[src/rtl/tt_scan_pkg.sv]
// Shared types and constants for the DPLL scan-chain controller.
package tt_scan_pkg;

  // PFD -> LPF -> divider -> lock flop scan chain length.
  localparam int unsigned DPLL_CHAIN_LEN = 32;

  typedef enum logic [1:0] {
    ST_IDLE  = 2'd0,
    ST_SHIFT = 2'd1,
    ST_GUARD = 2'd2,
    ST_RESP  = 2'd3
  } scan_state_e;

endpackage

[src/rtl/tt_popcount.sv]
// Combinational population count of a W-bit vector.
module tt_popcount #(
  parameter int unsigned W  = 8,
  parameter int unsigned CW = $clog2(W + 1)
) (
  input  logic [W-1:0]  vec,
  output logic [CW-1:0] cnt
);

  always_comb begin
    cnt = '0;
    for (int unsigned i = 0; i < W; i++) begin
      cnt = cnt + CW'(vec[i]);
    end
  end

endmodule

[src/rtl/tt_scan_ctrl.sv]
// Scan-chain initiator: shifts a host vector through the DPLL chain while
// capturing the old contents, then returns them with a mismatch count.
module tt_scan_ctrl
  import tt_scan_pkg::*;
#(
  parameter int unsigned CHAIN_LEN = DPLL_CHAIN_LEN,
  parameter int unsigned GUARD     = 2,
  parameter int unsigned CNT_W     = $clog2(CHAIN_LEN + 1)
) (
  input  logic                 i_clk_gen,
  input  logic                 i_rst,
  input  logic                 i_req_valid,
  output logic                 o_req_ready,
  input  logic [CHAIN_LEN-1:0] i_req_wdata,
  input  logic [CHAIN_LEN-1:0] i_req_expect,
  input  logic                 i_abort,
  output logic                 o_scan_en,
  output logic                 o_scan_in,
  input  logic                 i_scan_out,
  output logic                 o_rsp_valid,
  input  logic                 i_rsp_ready,
  output logic [CHAIN_LEN-1:0] o_rsp_rdata,
  output logic [CNT_W-1:0]     o_rsp_err_cnt,
  output logic                 o_busy
);

  localparam int unsigned N  = CHAIN_LEN;
  localparam int unsigned GW = (GUARD < 1) ? 1 : $clog2(GUARD + 1);

  scan_state_e    state_q, state_d;
  logic [N-1:0]   data_q, data_d;
  logic [N-1:0]   exp_q, exp_d;
  logic [N-1:0]   cap_q, cap_d;
  logic [N-1:0]   rdata_q, rdata_d;
  logic [CNT_W-1:0] bit_cnt_q, bit_cnt_d;
  logic [CNT_W-1:0] err_q, err_d;
  logic [GW-1:0]  guard_cnt_q, guard_cnt_d;
  logic           scan_en_q, scan_en_d;
  logic           scan_in_q, scan_in_d;
  logic           rsp_valid_q, rsp_valid_d;
  logic           req_ready_q, req_ready_d;
  logic           busy_q, busy_d;

  logic           last_bit;
  logic [N-1:0]   cap_shift;
  logic [N-1:0]   cap_fin;
  logic [CNT_W-1:0] pop_cnt;

  // Capture shifts in from the top so the first (tail) sample lands in bit 0.
  assign last_bit  = (bit_cnt_q == CNT_W'(N - 1));
  assign cap_shift = {i_scan_out, cap_q[N-1:1]};
  assign cap_fin   = (state_q == ST_SHIFT) ? cap_shift : cap_q;

  tt_popcount #(
    .W  (N),
    .CW (CNT_W)
  ) u_popcount (
    .vec (cap_fin ^ exp_q),
    .cnt (pop_cnt)
  );

  always_ff @(posedge i_clk_gen or posedge i_rst) begin
    if (i_rst) begin
      state_q <= ST_IDLE;
    end else begin
      state_q <= state_d;
    end
  end

  always_comb begin
    state_d = state_q;
    unique case (state_q)
      ST_IDLE: begin
        if (i_req_valid) state_d = ST_SHIFT;
      end
      ST_SHIFT: begin
        if (i_abort) begin
          state_d = ST_IDLE;
        end else if (last_bit) begin
          state_d = (GUARD == 0) ? ST_RESP : ST_GUARD;
        end
      end
      ST_GUARD: begin
        if (i_abort) begin
          state_d = ST_IDLE;
        end else if (guard_cnt_q == '0) begin
          state_d = ST_RESP;
        end
      end
      ST_RESP: begin
        if (i_rsp_ready) state_d = ST_IDLE;
      end
      default: state_d = ST_IDLE;
    endcase
  end

  always_comb begin
    data_d      = data_q;
    exp_d       = exp_q;
    cap_d       = cap_q;
    rdata_d     = rdata_q;
    err_d       = err_q;
    bit_cnt_d   = bit_cnt_q;
    guard_cnt_d = guard_cnt_q;
    scan_en_d   = 1'b0;
    scan_in_d   = 1'b0;
    rsp_valid_d = (state_d == ST_RESP);
    req_ready_d = (state_d == ST_IDLE);
    busy_d      = (state_d != ST_IDLE);

    unique case (state_q)
      ST_IDLE: begin
        if (i_req_valid) begin
          data_d    = i_req_wdata;
          exp_d     = i_req_expect;
          bit_cnt_d = '0;
          scan_en_d = 1'b1;
          scan_in_d = i_req_wdata[0];
        end
      end
      ST_SHIFT: begin
        if (!i_abort) begin
          cap_d     = cap_shift;
          data_d    = data_q >> 1;
          bit_cnt_d = bit_cnt_q + CNT_W'(1);
          if (last_bit) begin
            guard_cnt_d = GW'(GUARD);
          end else begin
            scan_en_d = 1'b1;
            scan_in_d = data_q[1];
          end
        end
      end
      ST_GUARD: begin
        if (!i_abort && guard_cnt_q != '0) begin
          guard_cnt_d = guard_cnt_q - GW'(1);
        end
      end
      default: ;
    endcase

    // Response payload is frozen on the edge that enters RESP.
    if (state_d == ST_RESP && state_q != ST_RESP) begin
      rdata_d = cap_fin;
      err_d   = pop_cnt;
    end
  end

  always_ff @(posedge i_clk_gen or posedge i_rst) begin
    if (i_rst) begin
      data_q      <= '0;
      exp_q       <= '0;
      cap_q       <= '0;
      rdata_q     <= '0;
      err_q       <= '0;
      bit_cnt_q   <= '0;
      guard_cnt_q <= '0;
      scan_en_q   <= 1'b0;
      scan_in_q   <= 1'b0;
      rsp_valid_q <= 1'b0;
      req_ready_q <= 1'b1;
      busy_q      <= 1'b0;
    end else begin
      data_q      <= data_d;
      exp_q       <= exp_d;
      cap_q       <= cap_d;
      rdata_q     <= rdata_d;
      err_q       <= err_d;
      bit_cnt_q   <= bit_cnt_d;
      guard_cnt_q <= guard_cnt_d;
      scan_en_q   <= scan_en_d;
      scan_in_q   <= scan_in_d;
      rsp_valid_q <= rsp_valid_d;
      req_ready_q <= req_ready_d;
      busy_q      <= busy_d;
    end
  end

  assign o_scan_en     = scan_en_q;
  assign o_scan_in     = scan_in_q;
  assign o_rsp_valid   = rsp_valid_q;
  assign o_req_ready   = req_ready_q;
  assign o_busy        = busy_q;
  assign o_rsp_rdata   = rdata_q;
  assign o_rsp_err_cnt = err_q;

endmodule

[config.mk]
export PLATFORM = asap7
export DESIGN_NAME = tt_scan_ctrl
export DESIGN_NICKNAME = d
export VERILOG_FILES = /design/src/rtl/tt_scan_pkg.sv /design/src/rtl/tt_popcount.sv /design/src/rtl/tt_scan_ctrl.sv
export SDC_FILE = /design/constraint.sdc
export NUM_CORES = 1
export LEC_CHECK = 0
export ABC_CLOCK_PERIOD_IN_PS = 855
export BUFFER_PORTS_ARGS = -buffer_cell BUFx2_ASAP7_75t_R
export CELL_PAD_IN_SITES_DETAIL_PLACEMENT = 2
export CELL_PAD_IN_SITES_GLOBAL_PLACEMENT = 2
export CORE_AREA = 1.2 1.2 19.7 19.9
export CORNER = TC
export DETAILED_ROUTE_END_ITERATION = 16
export DIE_AREA = 0 0 20.9 21.1
export GPL_TIMING_DRIVEN = 0
export PLACE_DENSITY = 0.79
export SYNTH_ARGS = -nofsm -noshare
export SYNTH_HDL_FRONTEND = slang
export SYNTH_SLANG_ARGS = --single-unit
[constraint.sdc]
# times in ps, capacitances in fF
create_clock -name i_clk_gen -period 855 [get_ports i_clk_gen]
set_clock_uncertainty 20 [all_clocks]
set_input_delay 171 -clock i_clk_gen [delete_from_list [all_inputs] [get_ports i_clk_gen]]
set_output_delay 171 -clock i_clk_gen [all_outputs]
set_load 2 [all_outputs]
# Word-level counts from Yosys, hierarchy flattened
# Cells that the tools add are included.
# op_classes
addsub	33
multipliers	0
n_div	0
order_cmp	0
n_eq_ne	10
n_shift	0
mux	26
bitwise_logic	2
reduce_logical	14
# op_table
operator	count
adder 6 x 1 -> 6 bit	30
2-to-1 mux 32 bit	3
case mux 32 bit (2 select lines)	1
bitwise XOR 32 bit	1
2-to-1 mux 2 bit	9
2-to-1 mux 6 bit	2
case mux 6 bit (2 select lines)	1
inequality test 2 bit (second input constant)	5
case mux 2 bit (4 select lines)	1
nonzero test 2 bit	4
adder 6 x 1 -> 6 bit (second input constant)	1
equality test 2 bit (second input constant)	3
equality test 6 x 5 -> 1 bit (second input constant)	1
logical NOT 2 bit	3
2-to-1 mux 1 bit	6
case mux 1 bit (2 select lines)	2
case mux 2 bit (2 select lines)	1
AND reduction 2 bit	2
AND reduction 4 bit	1
AND reduction 3 bit	1
adder 1 x 1 -> 2 bit	1
equality test 2 x 1 -> 1 bit (second input constant)	1
logical AND 1 bit	2
subtractor 2 x 1 -> 2 bit (second input constant)	1
other kinds (2)	2
# word_totals
reg_bits	149
latchBits	0
ramBits	0
mem_bits_ro	0
elab_cells	98
n_memories	0

# Depth between registers and ports, before layout
# Gate-level depths: netlist (run 1).
# depth
depth_word	34
ltp_mapped	25

# Hierarchy
# From an unflattened synthesis (run 1), not the netlist that was laid out.
# unflattened
cells_unflattened	831
hier_area_um2	120.591
# modules_own_cells
module	n_inst	cells_per_inst	area_per_inst_um2	seq_area_each_um2
tt_scan_ctrl	1	725	110.166	56.104
tt_popcount	1	106	10.425	0.000

# Least setup slack after synthesis (run 1)
# Ideal clock, no wire load.
# synth_timing
path_type	reg-to-reg
startpoint	reg state_q[0]
endpoint	reg err_q[3], in the netlist o_rsp_err_cnt[3]
setup_ps	19.1
arrival_ps	882.6
slack_ps	-66.6
stages_incl_launch_ff	22
path_buffers	1
period_less_slack_ps	921.6
cell_sequence	DFFASRHQNx1 INVx1 NAND2x1 BUFx2 AOI21x1 XNOR2x2 FAx1 INVx1 FAx1 FAx1 INVx1 FAx1 FAx1 INVx1 FAx1 FAx1 FAx1 FAx1 XOR2x2 XNOR2x2 XNOR2x1 AO21x1
# synth_between
elab_chain_len	34
word_cells_on_any_way	47
cone_classes	add/sub: 31; eq/ne: 5; mux: 8; bitwise: 1; reduce/logical: 2
# synth_rtl
element	line	source
start: declaration	tt_scan_ctrl.sv:30	scan_state_e state_q, state_d;
start signal: assignment	tt_scan_ctrl.sv:66	state_q <= state_d;
equality test 2 x 1 -> 1 bit	tt_scan_ctrl.sv:52, tt_scan_ctrl.sv:72	
2-to-1 mux 32 bit	tt_scan_ctrl.sv:52	assign cap_fin = (state_q == ST_SHIFT) ? cap_shift : cap_q;
bitwise XOR 32 bit	tt_scan_ctrl.sv:58	.vec (cap_fin ^ exp_q),
adder 1 x 1 -> 2 bit	tt_popcount.sv:13	cnt = cnt + CW'(vec[i]);
adder 6 x 1 -> 6 bit (30 in series)	tt_popcount.sv:13	
end signal: assignment	tt_scan_ctrl.sv:168	err_q <= err_d;
end: declaration	tt_scan_ctrl.sv:36	logic [CNT_W-1:0] err_q, err_d;
# Parallel ways exist; a longest one is shown, timed or not.
# A chain may end at the register's enable or synchronous reset.

# Final worst setup path (run 1)
# layout_timing
startpoint	reg state_q[1]
endpoint	reg err_q[4], in the netlist o_rsp_err_cnt[4]
# Same word-level chain as after synthesis.

==> results of run 1 <==
worst reg2reg max path, stage by stage, from the launching register on:
cell and delay (ps):
DFFASRHQNx1 59, BUFx12 31, INVx8 11, BUFx12f 17, OA211x2 31, OR4x1 42, XOR2x2 35, FAx1 49
INVx1 20, FAx1 75, FAx1 71, INVx1 22, FAx1 69, FAx1 54, INVx1 24, FAx1 55
FAx1 36, FAx1 48, BUFx3 31, MAJx2 27, OR2x2 24, NOR2x1 10, OA21x2 25, AOI221x1 14
OA21x2 24
per-layer routing:
| layer | routed length (microns) | track usage (%) |
|---|---|---|
| M7 | 0 | 0 |
| M6 | 0 | 0 |
| M5 | 63 | 1.88 |
| M4 | 210 | 2.45 |
| M3 | 1400 | 15.9 |
| M2 | 1090 | 17.6 |
through the flow:
stage                     setup WS [ps]  cells
final                             -85.6   1220
after detailed placement           -123   1174
after global routing               -120   1220
after floorplan                   -15.7    923
after global placement             -120   1171
after CTS                         -98.7   1217
kinds of logic (layout without fill, tap and decap cells):
logic type               count (synthesis)  in the layout  synth area share [%]
AO/OA/AOI/OAI                          214            214                  19.8
XOR/XNOR                                40             40                  5.46
buffers and inverters                  135            296                  6.61
flip-flops                             148            148                  47.7
AND/OR/NAND/NOR                        213            213                  16.1
adder cells (fa/ha/maj)                 25             25                  4.27
other                                    1            148                0.0372
where the power goes:
part           total (mW)  switching [mW]  internal, mW  leakage, nW
logic                1.00           0.534         0.469         75.2
clock network       0.184          0.0846        0.0996         6.86
registers           0.263          0.0350         0.228         28.2
registers in the layout, indices dropped and copies added, names as in the netlist:
register / cells
bit_cnt_q: 6
cap_q: 32
o_busy: 1
o_scan_in: 1
o_rsp_err_cnt: 6
guard_cnt_q: 2
o_scan_en: 1
o_req_ready: 1
o_rsp_rdata: 32
exp_q: 32
data_q: 31
o_rsp_valid: 1
state_q: 2
path summary, 6_finish.rpt:
path / to / slack (ps) / cells past startpoint / start
worst max-delay path: o_rsp_err_cnt[4]$_DFFE_PP0P_ / -86 / 24 / state_q[1]$_DFF_PP0_
worst min-delay path: data_q[6]$_DFFE_PP0P_ / 36 / 1 / data_q[6]$_DFFE_PP0P_
worst max register to register: o_rsp_err_cnt[4]$_DFFE_PP0P_ / -86 / 24 / state_q[1]$_DFF_PP0_
worst min register to register: data_q[6]$_DFFE_PP0P_ / 36 / 1 / data_q[6]$_DFFE_PP0P_
max in group asynchronous: o_rsp_rdata[22]$_DFFE_PP0P_ / 583 / 5 / i_rst
min in group asynchronous: o_req_ready$_DFF_PP1_ / 64 / 2 / i_rst
final cells by class:
class,instances,area [sq um]
Tap cell,136,3.97
Multi-Input combinational cell,492,53.8
Inverter,87,3.98
Clock buffer,21,3.92
Fill cell,2058,194
Timing Repair Buffer,130,10.8
Clock inverter,10,0.904
Tie cell,148,6.47
Buffer,48,4.30
Sequential cell,148,56.1
repair_timing:
item,CTS,global route
pin swaps,17,12
resized for setup,14,3
setup endpoints to repair,5,5
hold endpoints to repair,0,0
setup buffers,12,4
synth_stat cells (24+ instances only):
cell type / count
DFFASRHQNx1: 148
AOI21x1: 88
INVx1: 86
NAND2x1: 76
BUFx2: 46
OA21x2: 44
AND2x2: 43
AO21x1: 39
OA211x2: 35
AND3x1: 34
XNOR2x2: 33
NOR2x1: 31
FAx1: 24
==> run summary, run 1 <==
Status -> complete, but fails checks
Failing checks -> setup timing
Post-synth ARST share -> 100%
Worst endpoint required time -> 901 ps
Final setup margin -> -85.6 ps
DR WL/cell -> 2.26 microns
ANT nets after route -> 0
Root Buffer -> BUFx4
#FFs+latches synth -> 148
Reg clk slew, reported paths -> 17 ps
Synth Instances -> 776
# rows -> 68
DRT Pass-1 Iters -> 4
Die height -> 21.1 microns
Synth top area share -> 47.7%
Largest stage delay, worst path -> 75 ps
GPL Wtd Cong -> 0.536
Post-synth top flop -> DFFASRHQNx1
Clock sinks -> 148
GRT Residual Overflow -> 0
Max Fclk -> 1060 MHz
CTS Buf Count -> 17
Period utilization -> 110%
Final setup fails -> 5
Worst skew pair latency -> 87 ps
Final wirelength -> 2760 microns
CTS tree -> done
DRC Markers -> 0
Synth top area cells -> DFFASRHQNx1 48%, AOI21x1 8.7%, NAND2x1 5.6%, XNOR2x2 4.5%, FAx1 4.2%
Hold Slack -> 36.1 ps
Sequential area share after synthesis -> 47.7%
Placed inst area -> 138 sq um
# IOs -> 113
Leak -> 110 nW
Core Area -> 338 sq um
VDD IR max -> 6330 uV
CTS Buffer Depth -> 2
Area delta synth->final -> 22.6%
H-tree Lvls -> 4
Nets -> 1,166
Pwr/cell area -> 10,100 mW/mm^2
Leading cell type in the layout, fill and taps excluded -> BUFx2
I/O Buffers -> 112
CP cell instances -> BUFx12, INVx8, BUFx12f, OA211x2, OR4x1, XOR2x2, FAx1, INVx1, FAx1, FAx1, INVx1, FAx1, FAx1, INVx1, FAx1, FAx1, FAx1, BUFx3, MAJx2, OR2x2, NOR2x1, OA21x2, AOI221x1, OA21x2
Post-route minimum period -> 941 ps
Final hold vios -> 0
Share of cells above drive strength 1 -> 35.4%
First-pass GRT wire length -> 4310 microns
Final core utilization -> 42.7%
Worst-Margin Slew -> 109 ps
Worst Path Max Fanout -> 8
CP arrival -> 987 ps
Post-synth top area cell -> DFFASRHQNx1
Slowest CP cell -> FAx1
Distinct cells, synth -> 31
Max-Cap Viols -> 0
Syn avg cell area -> 0.152 sq um
RSZ-0062 raised after global routing -> yes
Initial core utilization -> 34.8%
Worst Setup End Kind -> register
Final Max Tran Viols -> 0
Power, Total -> 1.45 mW
Final Cell Area -> 144 sq um
Critical path startpoint category -> register
Placed wire-length estimate -> 2120 microns
GRT Resource Usage Total -> 7.75%
Antenna diodes -> 0
Via density -> 6.54
Ys Warns -> 1
Crit path top cell by count -> FAx1
WS Path Type -> register to register
Initial DRC Count -> 174
Via count of the first global-routing pass -> 7,951
WP buf/inv -> 7
Synth Cell Area -> 118 sq um
Crit path max-delay family -> adder cells
Hold Path Class -> register to register
Most frequent cells in the layout -> 151 x BUFx2, 148 x DFFASRHQNx1, 148 x TIEHIx1, 88 x AOI21x1, 84 x INVx1
Largest net degree at the start of global routing -> 57
Total number of vias -> 7,980
Die width -> 20.9 microns
Setup TNS -> -261 ps
Post-CTS Hold Fix Bufs -> 0
Rel. slew slack -> 66.1%
Die ar. -> 441 sq um
Power figures use the tool's default switching activity.
==> inputs of run 2 (changes only) <==
--- a/config.mk
+++ b/config.mk
@@ -11,10 +11,12 @@
 export CELL_PAD_IN_SITES_GLOBAL_PLACEMENT = 2
 export CORE_AREA = 1.2 1.2 19.7 19.9
 export CORNER = TC
+export CTS_CLUSTER_SIZE = 16
 export DETAILED_ROUTE_END_ITERATION = 16
 export DIE_AREA = 0 0 20.9 21.1
 export GPL_TIMING_DRIVEN = 0
 export PLACE_DENSITY = 0.79
+export SKIP_CTS_REPAIR_TIMING = 1
 export SYNTH_ARGS = -nofsm -noshare
 export SYNTH_HDL_FRONTEND = slang
 export SYNTH_SLANG_ARGS = --single-unit
==> run summary, run 2 (same netlist as run 1, synthesis figures left out) <==
Status -> complete, but fails checks (unchanged)
Failing checks -> setup timing (unchanged)
Final Cell Area -> 144 sq um (about the same)
Internal Power -> 791 uW (was 797 uW)
Leading cell type in the layout, fill and taps excluded -> BUFx2 (unchanged)
CTS tree -> done (unchanged)
Worst-Margin Slew -> 100 ps (was 109 ps)
Placed inst area -> 138 sq um (unchanged)
Die height -> 21.1 microns (unchanged)
Antenna diodes -> 0 (unchanged)
CTS Buffer Depth -> 2 (unchanged)
Slowest CP cell -> FAx1 (unchanged)
Total number of vias -> 7,971 (was 7,980)
VDD IR max -> 6010 uV (was 6330 uV)
Crit path max-delay family -> adder cells (unchanged)
Setup TNS -> -352 ps (was -261 ps)
RSZ-0062 raised after global routing -> yes (unchanged)
Max Fclk -> 1040 MHz (was 1060 MHz)
GPL Wtd Cong -> 0.536 (unchanged)
Final setup fails -> 5 (unchanged)
ANT nets after route -> 0 (unchanged)
CP cell instances -> INVx3, BUFx3, AND3x1, AOI21x1, XNOR2x2, FAx1, INVx1, FAx1, FAx1, INVx1, FAx1, FAx1, INVx1, FAx1, FAx1, FAx1, FAx1, XOR2x2, XNOR2x2, XNOR2x1, AO21x1 (was BUFx12, INVx8, BUFx12f, OA211x2, OR4x1, XOR2x2, FAx1, INVx1, FAx1, FAx1, INVx1, FAx1, FAx1, INVx1, FAx1, FAx1, FAx1, BUFx3, MAJx2, OR2x2, NOR2x1, OA21x2, AOI221x1, OA21x2)
NetSw -> 651 uW (was 654 uW)
# IOs -> 113 (unchanged)
Pwr/cell area -> 9980 mW/mm^2 (was 10,100 mW/mm^2)
Via density -> 6.53 (was 6.54)
Final setup margin -> -106 ps (was -85.6 ps)
WS Path Type -> register to register (unchanged)
Largest net degree at the start of global routing -> 57 (unchanged)
Die width -> 20.9 microns (unchanged)
Dpl ws -> -123 ps (unchanged)
WP buf/inv -> 5 (was 7)
Max-Cap Viols -> 0 (unchanged)
Period utilization -> 112% (was 110%)
Reg power frac -> 18.3% (was 18.2%)
CP arrival -> 1006 ps (was 987 ps)
GRT Resource Usage Total -> 7.69% (was 7.75%)
DR WL/cell -> 2.27 microns (was 2.26 microns)
Via count of the first global-routing pass -> 7,885 (was 7,951)
Leak -> 111 nW (was 110 nW)
Hold Path Class -> register to register (unchanged)
GRT Residual Overflow -> 0 (unchanged)
DRT Pass-1 Iters -> 4 (unchanged)
Final Max Tran Viols -> 0 (unchanged)
Routed length on M3 -> 1410 microns (was 1400 microns)
Worst hold stages -> 1 (unchanged)
I/O Buffers -> 112 (unchanged)
Register area -> 56.1 sq um (unchanged)
# rows -> 68 (unchanged)
Reg clk slew, reported paths -> 17 ps (about the same)
Rel. slew slack -> 68.7% (was 66.1%)
Most frequent cells in the layout -> 153 x BUFx2, 148 x DFFASRHQNx1, 148 x TIEHIx1, 88 x AOI21x1, 84 x INVx1 (was 151 x BUFx2, 148 x DFFASRHQNx1, 148 x TIEHIx1, 88 x AOI21x1, 84 x INVx1)
Core Area -> 338 sq um (unchanged)
Worst endpoint required time -> 900 ps (was 901 ps)
Initial DRC Count -> 173 (was 174)
M4 WL -> 205 microns (was 210 microns)
Stages on the worst setup path -> 21 (was 24)
Initial core utilization -> 34.8% (unchanged)
First-pass GRT wire length -> 4270 microns (was 4310 microns)
H-tree Lvls -> 4 (unchanged)
Area of the multi-input gates -> 53.9 sq um (was 53.8 sq um)
Die ar. -> 441 sq um (unchanged)
Share of cells above drive strength 1 -> 35.5% (was 35.4%)
DRC Markers -> 0 (unchanged)
Filler instances -> 2,059 (was 2,058)
Root Buffer -> BUFx4 (unchanged)
Worst r2r path cells -> 21 (was 24)
Area delta synth->final -> 22.7% (was 22.6%)
CTS Buf Count -> 17 (unchanged)
Sw Share -> 45.2% (was 45.1%)
Placed wire-length estimate -> 2120 microns (unchanged)
Worst Path Max Fanout -> 10 (was 8)
Worst skew pair latency -> 88 ps (was 87 ps)
Combinational share of power -> 69.0% (was 69.1%)
Clock sinks -> 148 (unchanged)
Critical path startpoint category -> register (unchanged)
Clock power share -> 12.8% (was 12.7%)
WL M2 -> 1090 microns (about the same)
Crit path top cell by count -> FAx1 (unchanged)
Final wirelength -> 2770 microns (was 2760 microns)
Largest stage delay, worst path -> 76 ps (was 75 ps)
Worst Setup End Kind -> register (unchanged)
Nets -> 1,166 (unchanged)
Final hold vios -> 0 (unchanged)
Post-route minimum period -> 961 ps (was 941 ps)
-- run 2: cell type report --
type | instances | share of cell area (%)
Tap cell | 136 | 2.75
Clock buffer | 21 | 2.72
Inverter | 87 | 2.76
Sequential cell | 148 | 38.8
Buffer | 48 | 3.00
Tie cell | 148 | 4.48
Clock inverter | 10 | 0.626
Multi-Input combinational cell | 492 | 37.3
Timing Repair Buffer | 130 | 7.55
-- run 2: worst paths after layout --
kind | startpoint | end | slack [ps]
setup / recovery | state_q[0]$_DFF_PP0_ | o_rsp_err_cnt[3]$_DFFE_PP0P_ | -106
max in group asynchronous | i_rst | o_rsp_rdata[22]$_DFFE_PP0P_ | 586
setup reg to reg | state_q[0]$_DFF_PP0_ | o_rsp_err_cnt[3]$_DFFE_PP0P_ | -106
hold reg to reg | data_q[6]$_DFFE_PP0P_ | data_q[6]$_DFFE_PP0P_ | 36
hold / removal | data_q[6]$_DFFE_PP0P_ | data_q[6]$_DFFE_PP0P_ | 36
min in group asynchronous | i_rst | o_req_ready$_DFF_PP1_ | 64
-- run 2: routing by layer --
layer	up-vias	track usage [%]	part of all wire [%]
M7	-	0	0
M4	62	2.45	7.4
M3	347	15.8	51
M1	2924	-	-
M6	0	0	0
M2	4636	17.4	39
M5	2	1.88	2.2
-- run 2: power groups by stage --
stage / logic, mW / registers, mW / clock network, mW
floorplan: 0.897 / 0.264 / 0
global placement: 0.942 / 0.270 / 0
detailed placement: 0.944 / 0.268 / 0
CTS: 0.946 / 0.264 / 0.187
global route: 1.01 / 0.266 / 0.194
finish: 0.994 / 0.264 / 0.184
-- run 2: metrics by stage --
stage	hold slack, ps	total power [mW]	instances	utilization [%]
global route	37.4	1.47	1220	42.7
CTS	36.8	1.40	1205	42.2
finish	36.1	1.44	1220	42.7
detailed placement	37.2	1.21	1174	40.7
floorplan	34.5	1.16	923	-
global placement	36.5	1.21	1171	40.3
==> inputs of run 3 (changes only) <==
--- a/config.mk
+++ b/config.mk
@@ -5,17 +5,18 @@
 export SDC_FILE = /design/constraint.sdc
 export NUM_CORES = 1
 export LEC_CHECK = 0
-export ABC_CLOCK_PERIOD_IN_PS = 855
+export ABC_AREA = 1
+export ABC_CLOCK_PERIOD_IN_PS = 1150
 export BUFFER_PORTS_ARGS = -buffer_cell BUFx2_ASAP7_75t_R
 export CELL_PAD_IN_SITES_DETAIL_PLACEMENT = 2
 export CELL_PAD_IN_SITES_GLOBAL_PLACEMENT = 2
-export CORE_AREA = 1.2 1.2 19.7 19.9
+export CORE_AREA = 1.2 1.2 19.8 20
 export CORNER = TC
 export CTS_CLUSTER_SIZE = 16
 export DETAILED_ROUTE_END_ITERATION = 16
-export DIE_AREA = 0 0 20.9 21.1
+export DIE_AREA = 0 0 21 21.2
 export GPL_TIMING_DRIVEN = 0
-export PLACE_DENSITY = 0.79
+export PLACE_DENSITY = 0.77
 export SKIP_CTS_REPAIR_TIMING = 1
 export SYNTH_ARGS = -nofsm -noshare
 export SYNTH_HDL_FRONTEND = slang
==> constraint.sdc (replaced) <==
# times in ps, capacitances in fF
create_clock -name i_clk_gen -period 1150 [get_ports i_clk_gen]
set_clock_uncertainty 20 [all_clocks]
set_input_delay 230 -clock i_clk_gen [delete_from_list [all_inputs] [get_ports i_clk_gen]]
set_output_delay 230 -clock i_clk_gen [all_outputs]
set_load 2 [all_outputs]
==> run summary, run 3 <==
Status -> completed (was complete, but fails checks)
H-tree Lvls -> 4 (unchanged)
Most frequent cells in the layout -> 197 x AO21x1, 169 x NOR2x1, 154 x BUFx2, 148 x DFFASRHQNx1, 148 x TIEHIx1 (was 153 x BUFx2, 148 x DFFASRHQNx1, 148 x TIEHIx1, 88 x AOI21x1, 84 x INVx1)
GRT Residual Overflow -> 0 (unchanged)
Sequential area share after synthesis -> 47.2% (was 47.7%)
# rows -> 69 (was 68)
Worst Path Max Fanout -> 10 (unchanged)
Max Fclk -> 990 MHz (was 1040 MHz)
Synth top area share -> 47.2% (was 47.7%)
Clock sinks -> 148 (unchanged)
Crit path max-delay family -> adder cells (unchanged)
Final hold vios -> 0 (unchanged)
Distinct cells, synth -> 33 (was 31)
CTS Buffer Depth -> 2 (unchanged)
Reg clk slew, reported paths -> 16 ps (was 17 ps)
Total number of vias -> 8,158 (was 7,971)
Compound-gate portion of the synthesized area -> 17.8% (was 19.8%)
CP arrival -> 1055 ps (was 1006 ps)
CTS Buf Count -> 17 (unchanged)
XOR/XNOR Fraction of Synth Area -> 4.72% (was 5.46%)
Worst skew pair latency -> 87 ps (was 88 ps)
Post-synth top flop -> DFFASRHQNx1 (unchanged)
Worst Setup End Kind -> register (unchanged)
DRC Markers -> 0 (unchanged)
RSZ-0062 raised after global routing -> no (was yes)
Area delta synth->final -> 20.8% (was 22.7%)
#FFs+latches synth -> 148 (unchanged)
Largest net degree at the start of global routing -> 59 (was 57)
GRT Resource Usage Total -> 7.78% (was 7.69%)
CP cell instances -> BUFx12f, INVx6, NOR2x1, BUFx2, BUFx2, AO21x1, XNOR2x2, FAx1, INVx1, FAx1, FAx1, INVx1, FAx1, FAx1, INVx1, FAx1, FAx1, FAx1, FAx1, INVx1, AOI21x1, NOR2x1, OAI21x1 (was INVx3, BUFx3, AND3x1, AOI21x1, XNOR2x2, FAx1, INVx1, FAx1, FAx1, INVx1, FAx1, FAx1, INVx1, FAx1, FAx1, FAx1, FAx1, XOR2x2, XNOR2x2, XNOR2x1, AO21x1)
Final wirelength -> 2770 microns (about the same)
Post-synthesis simple-gate area fraction -> 18.2% (was 16.1%)
WP buf/inv -> 8 (was 5)
WS Path Type -> register to register (unchanged)
Ys Warns -> 1 (unchanged)
Max-Cap Viols -> 0 (unchanged)
DRT Pass-1 Iters -> 3 (was 4)
Setup TNS -> 0 ps (was -352 ps)
Largest stage delay, worst path -> 78 ps (was 76 ps)
Syn avg cell area -> 0.139 sq um (was 0.152 sq um)
Die height -> 21.2 microns (was 21.1 microns)
Initial core utilization -> 34.5% (was 34.8%)
Root Buffer -> BUFx4 (unchanged)
First-pass GRT wire length -> 4380 microns (was 4270 microns)
Rel. slew slack -> 54.2% (was 68.7%)
DR WL/cell -> 2.16 microns (was 2.27 microns)
Antenna diodes -> 0 (unchanged)
Critical path startpoint category -> register (unchanged)
Adder-cell area share of the yosys netlist -> 4.23% (was 4.27%)
Nets -> 1,228 (was 1,166)
Initial DRC Count -> 119 (was 173)
Post-synth ARST share -> 100% (unchanged)
ANT nets after route -> 0 (unchanged)
Synth top area cells -> DFFASRHQNx1 47%, AO21x1 14%, NOR2x1 12%, INVx1 4.6%, FAx1 4.1% (was DFFASRHQNx1 48%, AOI21x1 8.7%, NAND2x1 5.6%, XNOR2x2 4.5%, FAx1 4.2%)
Via count of the first global-routing pass -> 8,342 (was 7,885)
CTS tree -> done (unchanged)
Hold Path Class -> register to register (unchanged)
Most frequent cell after synthesis -> AO21x1 (was DFFASRHQNx1)
Min-delay src -> bit_cnt_q[3]$_DFFE_PP0P_ (was data_q[6]$_DFFE_PP0P_)
Worst-Margin Slew -> 146 ps (was 100 ps)
Die ar. -> 445 sq um (was 441 sq um)
Final Max Tran Viols -> 0 (unchanged)
Leading cell type in the layout, fill and taps excluded -> AO21x1 (was BUFx2)
RR Startpoint -> state_q[1]$_DFF_PP0_ (was state_q[0]$_DFF_PP0_)
Slowest CP cell -> FAx1 (unchanged)
I/O Buffers -> 112 (unchanged)
Core Area -> 345 sq um (was 338 sq um)
Worst setup path start -> state_q[1]$_DFF_PP0_ (was state_q[0]$_DFF_PP0_)
Largest family of logic cells by synthesized area -> simple AND/OR/NAND/NOR gates (was compound AO/OA/AOI/OAI gates)
# IOs -> 113 (unchanged)
Synth Instances -> 854 (was 776)
Post-route minimum period -> 1011 ps (was 961 ps)
Share of cells above drive strength 1 -> 21.1% (was 35.5%)
Period utilization -> 87.9% (was 112%)
Post-synth top area cell -> DFFASRHQNx1 (unchanged)
Final setup fails -> 0 (was 5)
Worst endpoint required time -> 1195 ps (was 900 ps)
GPL Wtd Cong -> 0.537 (was 0.536)
Via density -> 6.36 (was 6.53)
Placed wire-length estimate -> 2160 microns (was 2120 microns)
Die width -> 21 microns (was 20.9 microns)
Most frequent cells after synthesis -> 197 x AO21x1, 169 x NOR2x1, 148 x DFFASRHQNx1 (was 148 x DFFASRHQNx1, 88 x AOI21x1, 86 x INVx1)
Synth Cell Area -> 119 sq um (was 118 sq um)
Crit path top cell by count -> FAx1 (unchanged)
-- run 3: final cells by class --
class,instances,area (sq um)
timing repair buffer,114,9.04
inverter,128,5.79
fill,2179,201
clock buffer,25,4.81
sequential,148,56.1
tie,148,6.47
tap,138,4.02
clock inverter,5,0.423
multi-input combinational,532,53.4
buffer,45,3.69
-- run 3: logic make-up (layout without fill, tap and decap cells) --
group | Yosys count | count (layout)
buffers and inverters | 173 | 317
and+or+nand+nor | 242 | 242
adders and majority gates | 25 | 25
DFF | 148 | 148
AOI/OAI and AO/OA | 230 | 230
other | 1 | 148
xor gates and xnor gates | 35 | 35
-- run 3: through the flow --
| stage | cells | hold WS [ps] | area (sq um) | util (%) | setup WS (ps) |
|---|---|---|---|---|---|
| floorplan | 1001 | 38.2 | 125 | - | 250 |
| global placement | 1251 | 39.5 | 138 | 39.9 | 129 |
| detailed placement | 1253 | 41.0 | 139 | 40.1 | 129 |
| CTS | 1283 | 40.6 | 144 | 41.7 | 126 |
| global route | 1283 | 41.6 | 144 | 41.7 | 89.3 |
| finish | 1283 | 39.9 | 144 | 41.7 | 139 |
-- run 3: worst paths after layout --
path	end	slack, ps	depth (start not counted)
setup / recovery	o_rsp_err_cnt[3]$_DFFE_PP0P_	139	23
hold / removal	bit_cnt_q[3]$_DFFE_PP0P_	40	1
max in group asynchronous	o_rsp_err_cnt[1]$_DFFE_PP0P_	813	4
setup reg to reg	o_rsp_err_cnt[3]$_DFFE_PP0P_	139	23
hold reg to reg	bit_cnt_q[3]$_DFFE_PP0P_	40	1
min in group asynchronous	o_rsp_rdata[24]$_DFFE_PP0P_	143	2
-- run 3: metal layers --
metal  part of all wire (%)  routed length (microns)  global-route usage, %  vias up
M2                       38                     1060                   16.6     4720
M7                        0                        0                      0        -
M1                        -                        -                      -     3055
M6                        0                        0                      0        0
M5                      2.9                       81                   2.14        0
M4                      6.7                      185                   2.54       78
M3                       52                     1440                   16.6      305
-- run 3: worst reg2reg max path: stages, from the launching register on --
cell         delay (ps)
DFFASRHQNx1          66
BUFx12f              27
INVx6                11
NOR2x1               28
BUFx2                46
BUFx2                43
AO21x1               33
XNOR2x2              40
FAx1                 63
INVx1                25
FAx1                 78
FAx1                 76
INVx1                22
FAx1                 65
FAx1                 53
INVx1                25
FAx1                 68
FAx1                 41
FAx1                 40
FAx1                 50
INVx1                22
AOI21x1              17
NOR2x1               15
OAI21x1              13
Power of run 3 is not shown: default switching activity piles up to over one toggle a cycle in this logic, so the estimate is an artifact.
